**config.mk**
```make
export PLATFORM = ihp-sg13g2
export DESIGN_NAME = demux1a2_24b_round
export DESIGN_NICKNAME = d
export VERILOG_FILES = /design/src/rtl/demux1a2_24b_round.sv
export SDC_FILE = /design/constraint.sdc
export NUM_CORES = 1
export LEC_CHECK = 0
export BUFFER_PORTS_ARGS = -buffer_cell sg13g2_buf_1
export CORE_UTILIZATION = 40
export DETAILED_ROUTE_END_ITERATION = 10
export HOLD_SLACK_MARGIN = 0.03
export PLACE_DENSITY = 0.67
export REMOVE_ABC_BUFFERS = 1
export SYNTH_ARGS = -nofsm -noshare
export SYNTH_HDL_FRONTEND = slang
export SYNTH_SLANG_ARGS = --single-unit
```
**constraint.sdc**
```tcl
create_clock -name clk -period 2.9 [get_ports clk]
set_clock_uncertainty 0.15 [all_clocks]
set_input_delay 0.725 -clock clk [delete_from_list [all_inputs] [get_ports clk]]
set_output_delay 0.725 -clock clk [all_outputs]
set_load 0.005 [all_outputs]
```
**src/rtl/demux1a2_24b_round.sv**
```systemverilog
// demux1a2_24b_round
// Round-based 1-to-2 demultiplexer for the 24-bit hash datapath word stream.
// Accepted words are steered into lane A for one round of ROUND_LAST+1 words,
// then into lane B for the next round, and so on. The block also exports the
// round position (counter) and a two-cycle delayed copy (counter_2d) used by
// the downstream recombining mux.
//
// Optional feature: define DEMUX_ROUND_CNT_EN to add the 16-bit round_cnt
// output, which counts completed rounds and wraps at 16'hffff.
module demux1a2_24b_round #(
  parameter int                 WIDTH      = 24,
  parameter int                 ROUND_LAST = 33,
  parameter logic [WIDTH-1:0]   RESET_WORD = 24'hfe8901
) (
  input  logic             clk,
  input  logic             reset_L,
  input  logic [WIDTH-1:0] din,
  input  logic             din_valid,
  output logic             din_ready,
  output logic [WIDTH-1:0] A_out,
  output logic             A_valid,
  input  logic             A_ready,
  output logic [WIDTH-1:0] B_out,
  output logic             B_valid,
  input  logic             B_ready,
  output logic             lane,
  output logic [5:0]       counter,
  output logic [5:0]       counter_2d
`ifdef DEMUX_ROUND_CNT_EN
  ,
  output logic [15:0]      round_cnt
`endif
);

  // Index of the final word of a round, in the counter's own width.
  localparam logic [5:0] LAST_IDX = 6'(ROUND_LAST);

  logic       sel_valid_s;
  logic       sel_ready_s;
  logic       accept_s;
  logic       load_a_s;
  logic       load_b_s;
  logic       wrap_s;
  logic [5:0] cnt_d1_r;

  // Selected-lane handshake: din_ready depends only on the current lane's
  // occupancy and consumer ready, never on din_valid.
  always_comb begin
    sel_valid_s = 1'b0;
    sel_ready_s = 1'b0;
    if (lane) begin
      sel_valid_s = A_valid;
      sel_ready_s = A_ready;
    end else begin
      sel_valid_s = B_valid;
      sel_ready_s = B_ready;
    end
    din_ready = !sel_valid_s || sel_ready_s;
    accept_s  = din_valid && din_ready;
    load_a_s  = accept_s && lane;
    load_b_s  = accept_s && !lane;
    wrap_s    = (counter == LAST_IDX);
  end

  // Lane A holding register: a load beats a same-cycle consume (no bubble);
  // a consume alone only clears valid and keeps the last word visible.
  always_ff @(posedge clk) begin
    if (!reset_L) begin
      A_out   <= RESET_WORD;
      A_valid <= 1'b0;
    end else if (load_a_s) begin
      A_out   <= din;
      A_valid <= 1'b1;
    end else if (A_valid && A_ready) begin
      A_valid <= 1'b0;
    end else begin
      A_valid <= A_valid;
    end
  end

  // Lane B holding register, same load/consume priority as lane A.
  always_ff @(posedge clk) begin
    if (!reset_L) begin
      B_out   <= RESET_WORD;
      B_valid <= 1'b0;
    end else if (load_b_s) begin
      B_out   <= din;
      B_valid <= 1'b1;
    end else if (B_valid && B_ready) begin
      B_valid <= 1'b0;
    end else begin
      B_valid <= B_valid;
    end
  end

  // Round position: advances only on accept; the last word of a round still
  // lands in the current lane and the lane flips for the following word.
  always_ff @(posedge clk) begin
    if (!reset_L) begin
      lane    <= 1'b1;
      counter <= 6'd0;
    end else if (accept_s) begin
      if (wrap_s) begin
        counter <= 6'd0;
        lane    <= !lane;
      end else begin
        counter <= counter + 6'd1;
        lane    <= lane;
      end
    end else begin
      counter <= counter;
      lane    <= lane;
    end
  end

  // Two-stage delay of the round position, shifting every cycle regardless
  // of handshake so the recombining mux sees a fixed-latency copy.
  always_ff @(posedge clk) begin
    if (!reset_L) begin
      cnt_d1_r   <= 6'd0;
      counter_2d <= 6'd0;
    end else begin
      cnt_d1_r   <= counter;
      counter_2d <= cnt_d1_r;
    end
  end

`ifdef DEMUX_ROUND_CNT_EN
  // Completed-round counter: bumps when the last word of a round is accepted,
  // wrapping naturally at 16 bits.
  always_ff @(posedge clk) begin
    if (!reset_L) begin
      round_cnt <= 16'd0;
    end else if (accept_s && wrap_s) begin
      round_cnt <= round_cnt + 16'd1;
    end else begin
      round_cnt <= round_cnt;
    end
  end
`endif

endmodule

```
==> flow_summary.json, run 1 <==
{
  "finalCritPeriodShare_pct": 69.1,
  "worst_ep_arrival_time_ps": 1130,
  "synth_compound_area_share_pct": 6.12,
  "drv_cap": 0,
  "finalHoldViolCount": 0,
  "hold_path_end": "counter_2d[2]$_SDFF_PN0_",
  "taps": 0,
  "clock_path_buffers": 2,
  "num_antenna_cells": 0,
  "postRouteAntennaNets": 0,
  "grt_max_degree": 17,
  "topRoutingLayerUsed": "Metal4",
  "p_leak_nw": 410,
  "synthXorXnorAreaFrac_pct": 0,
  "powerDensity_mw_per_mm2": 302,
  "clk_latency_ps": 320,
  "fin_tns_setup_ps": 0,
  "wl_metal4_um": 116,
  "cts_setup_buffers": 0,
  "grt_pass1_vias": 2517,
  "synth_flop_cell": "dfrbpq_1",
  "ff2ff_setup_slack_ps": 1560,
  "drv_fanout": 1,
  "gp_congestion": 0.532,
  "hold_class": "reg -> reg",
  "max-slew-margin-rel_pct": 90.3,
  "avgRoutedWirePerCell_um": 21.5,
  "max_freq_mhz": 499,
  "ys_seq_elements": 69,
  "yosysUniqueCellTypes": 25,
  "tritoncts": "built",
  "pin_count": 93,
  "io_buffers": 92,
  "root_buffer": "buf_4",
  "grt.overflow.total": 0,
  "grt_pass1_wl_um": 16300,
  "synth_comb_area_leader": "simple AND/OR/NAND/NOR gates",
  "final_common_cell": "buf_1",
  "mostFrequentLayoutCells": "113 x buf_1, 98 x nand2_1, 69 x dfrbpq_1, 69 x tiehi",
  "synth_area_sq_mm": 0.00534,
  "cts-resized-gates": 0,
  "cts_buffers": 17,
  "die_h_um": 151,
  "period_needed_ps": 2000,
  "cts_hold_buf": 0,
  "grt.total_usage_pct": 6.52,
  "drive_above_1_share_pct": 5.23,
  "vias_per_cell": 4.87,
  "clk_pin_slew_ps": 30,
  "slew_violations": 0,
  "synth-simple-area-share_pct": 23.6,
  "worstPathRequired_ps": 2030,
  "clock-sinks": 69,
  "firstDrtPassIters": 4,
  "crit_path_end_kind": "output pin",
  "wirelength_metal2_um": 5820,
  "die-area_sq_mm": 0.0227,
  "vias": 2328,
  "status": "finished with violations",
  "initial_core_util_pct": 40.9,
  "nets": 498,
  "num_rows": 30,
  "synthMuxAreaShare_pct": 1.70,
  "min-delay-start": "cnt_d1_r[2]$_SDFF_PN0_",
  "whs_path_depth": 1,
  "die_w_um": 151,
  "syn_inst": 287,
  "hold_ws_ps": 110,
  "core_sq_mm": 0.0131,
  "postSynthAreaPerCell_sq_um": 18.6,
  "r2r-start": "lane$_SDFFE_PN1P_",
  "antenna_found_initial": 0,
  "area_growth_syn_to_layout_pct": 28.5,
  "drt-initial-drc-count": 95,
  "rsz0062_at_grt": "no",
  "cp-start-kind": "input pin",
  "ys_warn_count": 1,
  "worst_pin_slew_ps": 243,
  "drt_wl_total_um": 10300,
  "drc_errors": 0,
  "wl_metal3_um": 4360,
  "r2r_cells": 5,
  "failed_checks": "max-fanout violations",
  "cts_max_level": 4,
  "dp.final_hpwl_um": 8250,
  "setup_viol": 0,
  "crit_type": "in -> out",
  "ys_seq_area_share_pct": 63.3,
  "crit_fanout": 4,
  "ir_drop_uv": 3250,
  "rr_endpoint": "A_out[20]$_SDFFE_PN1P_"
}
==> routing by layer <==
layer | up-vias | GRT usage [%]
Metal4 | 0 | 0
Metal1 | 1301 | -
Metal2 | 999 | 16.7
Metal3 | 28 | 10.1
Metal5 | - | 0
==> cell usage after synthesis (2+ instances only) <==
master     n  share of area (%)
nand3_1   29                4.9
and2_1    13                2.2
nand2b_2   2               0.54
buf_1      6               0.82
a21oi_1   29                4.9
nand2_1   98                 13
nor2_1     5               0.68
buf_8      5                2.2
o21ai_1    4               0.68
dfrbpq_1  69                 63
buf_2      6                1.0
and4_1     2               0.54
buf_4      3               0.82
mux2_1     5                1.7
==> critical path: stages <==
cell and delay (ps):
buf_1 50, nand2b_2 120, mux2_1 150, buf_1 90
==> how the worst max path moves through the flow <==
stage	from	to	slack [ps]	cells after the start
6_report	A_ready	din_ready	900	4
5_1_grt	A_ready	din_ready	840	4
4_1_cts	A_ready	din_ready	890	4
3_5_place_dp	A_ready	din_ready	890	4
3_3_place_gp	B_ready	din_ready	910	4
2_1_floorplan	A_ready	counter[3]$_SDFFE_PN0P_	920	4
==> kinds of logic (layout without fill, tap and decap cells) <==
logic type             Yosys count  in the layout
AND/OR/NAND/NOR                155            155
flip-flops                      69             69
AO/OA/AOI/OAI                   35             35
buffers and inverters           22            145
multiplexers                     5              5
other                            1             69
==> per-stage QoR <==
stage / util (%) / instance area, sq um / setup WS, ps / total power, W / cells
4_1_cts: 52.5 / 6860 / 891 / 0.00209 / 478
2_1_floorplan: - / 5570 / 919 / 0.00134 / 335
5_1_grt: 52.5 / 6860 / 845 / 0.00215 / 478
3_5_place_dp: 49.1 / 6410 / 893 / 0.00139 / 450
6_report: 52.5 / 6860 / 896 / 0.00207 / 478
3_3_place_gp: 49.1 / 6410 / 911 / 0.00139 / 450
==> power by group <==
| part | internal (W) | total (W) | switching, W |
|---|---|---|---|
| Clock | 0.000426 | 0.000690 | 0.000264 |
| Combinational | 0.0000322 | 0.0000887 | 0.0000565 |
| Sequential | 0.00128 | 0.00129 | 0.00000882 |
| Total | 0.00174 | 0.00207 | 0.000329 |
==> flip-flops by register name, indices dropped and copies added, names as in the netlist <==
name,cells
counter,6
B_valid,1
A_valid,1
B_out,24
lane,1
counter_2d,6
A_out,24
cnt_d1_r,6
==> cell type report <==
class / instances / area, sq um
flip-flops and latches: 69 / 3380
inverters: 2 / 12.7
tie cells: 69 / 501
multi-input cells: 195 / 1680
clock buffers: 17 / 392
fillers: 783 / 6200
repair buffers: 115 / 838
clock inverters: 11 / 59.9
(Power assumes the default switching activity.)
==> inputs of run 2 (changes only) <==
--- a/config.mk
+++ b/config.mk
@@ -9,7 +9,7 @@
 export CORE_UTILIZATION = 40
 export DETAILED_ROUTE_END_ITERATION = 10
 export HOLD_SLACK_MARGIN = 0.03
-export PLACE_DENSITY = 0.67
+export PLACE_DENSITY = 0.7
 export REMOVE_ABC_BUFFERS = 1
 export SYNTH_ARGS = -nofsm -noshare
 export SYNTH_HDL_FRONTEND = slang
==> constraint.sdc (replaced) <==
create_clock -name clk -period 1.7 [get_ports clk]
set_clock_uncertainty 0.15 [all_clocks]
set_input_delay 0.425 -clock clk [delete_from_list [all_inputs] [get_ports clk]]
set_output_delay 0.425 -clock clk [all_outputs]
set_load 0.005 [all_outputs]
==> run 2 against run 1 <==
Compared with the run above: the flow still finishes with violations (max-fanout violations); clock power grew 72%; cell count increased by 1.7%; non-clock buffer count rose by 8; critical endpoint unchanged; highest routed layer unchanged.
==> flow_summary.json, run 2 (same netlist as run 1, synthesis figures left out) <==
{
  "grt_max_degree": 17,
  "cts_hold_buf": 0,
  "finalCritPeriodShare_pct": 85.6,
  "fin_util_pct": 53.3,
  "num_rows": 30,
  "wl_metal4_um": 51,
  "crit_fanout": 6,
  "avgRoutedWirePerCell_um": 22.0,
  "min-delay-start": "cnt_d1_r[5]$_SDFF_PN0_",
  "topRoutingLayerUsed": "Metal4",
  "r2r-start": "lane$_SDFFE_PN1P_",
  "fin_tns_setup_ps": 0,
  "grt_pass1_vias": 2552,
  "antenna_found_initial": 0,
  "placed_area_sq_mm": 0.00651,
  "rsz0062_at_grt": "no",
  "clock_path_buffers": 2,
  "dp.final_hpwl_um": 8370,
  "layout_setup_ws_ps": 244,
  "taps": 0,
  "final_common_cell": "buf_1",
  "max-slew-margin-rel_pct": 92.1,
  "gp_congestion": 0.523,
  "total_power_w": 0.00355,
  "post-place-ws_ps": 167,
  "powerDensity_mw_per_mm2": 510,
  "cp-start-kind": "register",
  "drv_cap": 0,
  "worst_ep_arrival_time_ps": 880,
  "drc_errors": 0,
  "tritoncts": "built",
  "cp-startpoint": "lane$_SDFFE_PN1P_",
  "core_sq_mm": 0.0131,
  "finalHoldViolCount": 0,
  "worstPathRequired_ps": 1120,
  "drt_wl_total_um": 10700,
  "clk_pin_slew_ps": 30,
  "num_antenna_cells": 0,
  "die_w_um": 151,
  "initial_core_util_pct": 40.9,
  "die-area_sq_mm": 0.0227,
  "wl_metal3_um": 4620,
  "cts_buffers": 17,
  "setup_viol": 0,
  "vias": 2343,
  "cts_max_level": 4,
  "firstDrtPassIters": 4,
  "grt_pass1_wl_um": 16600,
  "area_growth_syn_to_layout_pct": 30.3,
  "drt-initial-drc-count": 98,
  "wirelength_metal2_um": 5990,
  "vias_per_cell": 4.82,
  "grt.total_usage_pct": 6.64,
  "p_leak_nw": 412,
  "cts-resized-gates": 0,
  "reg_top3": "A_out (24), B_out (24)",
  "grt.overflow.total": 0,
  "postRouteAntennaNets": 0,
  "period_needed_ps": 1460,
  "crit_path_end_kind": "output pin",
  "hold_class": "reg -> reg",
  "die_h_um": 151,
  "nets": 506,
  "io_buffers": 92,
  "cts_setup_buffers": 0,
  "failed_checks": "max-fanout violations",
  "ir_drop_uv": 5640,
  "mostFrequentLayoutCells": "116 x buf_1, 98 x nand2_1, 69 x dfrbpq_1, 69 x tiehi",
  "max_freq_mhz": 687,
  "status": "finished with violations",
  "pin_count": 93,
  "clk_latency_ps": 330,
  "drive_above_1_share_pct": 6.17,
  "worst_pin_slew_ps": 198,
  "root_buffer": "buf_4",
  "stdcell_area_sq_mm": 0.00696,
  "crit_type": "reg -> out",
  "clock-sinks": 69,
  "slew_violations": 0,
  "drv_fanout": 1
}
==> run 2: cell types whose count changed in the layout (fill, tap and decap cells not counted) <==
cell and change:
buf_2 +3, buf_8 +2, buf_1 +3
==> run 2: worst paths after layout <==
check             cells after the start                       end  slack (ps)
setup reg to reg                      5     A_out[4]$_SDFFE_PN0P_         510
setup / recovery                      2                 din_ready         240
hold reg to reg                       1  counter_2d[5]$_SDFF_PN0_         110
hold / removal                        1  counter_2d[5]$_SDFF_PN0_         110
==> run 2: area by class of cell <==
class                      instances  area (sq um)
fill                             756          6100
sequential                        69          3380
multi-input combinational        195          1680
timing repair buffer             123           934
tie                               69           501
clock buffer                      17           392
clock inverter                    11          59.9
inverter                           2          12.7
==> run 2: metal layers <==
metal	track usage, %	up-vias
Metal1	-	1313
Metal2	17.4	1013
Metal3	9.96	17
Metal4	0	0
Metal5	0	-
==> run 2: critical path: stages, from the launching register on <==
cell and delay, ps:
dfrbpq_1 250, mux2_1 220, buf_1 90
==> run 2: report_power, final <==
part | switching, W | internal (W)
registers | 0.0000168 | 0.00219
clock network | 0.000458 | 0.000727
logic | 0.0000973 | 0.0000601
==> run 2: stage by stage <==
step	std cells	hold slack (ps)
after floorplan	335	98.6
after global placement	457	102
after detailed placement	458	101
after CTS	486	108
after global routing	486	101
final	486	110
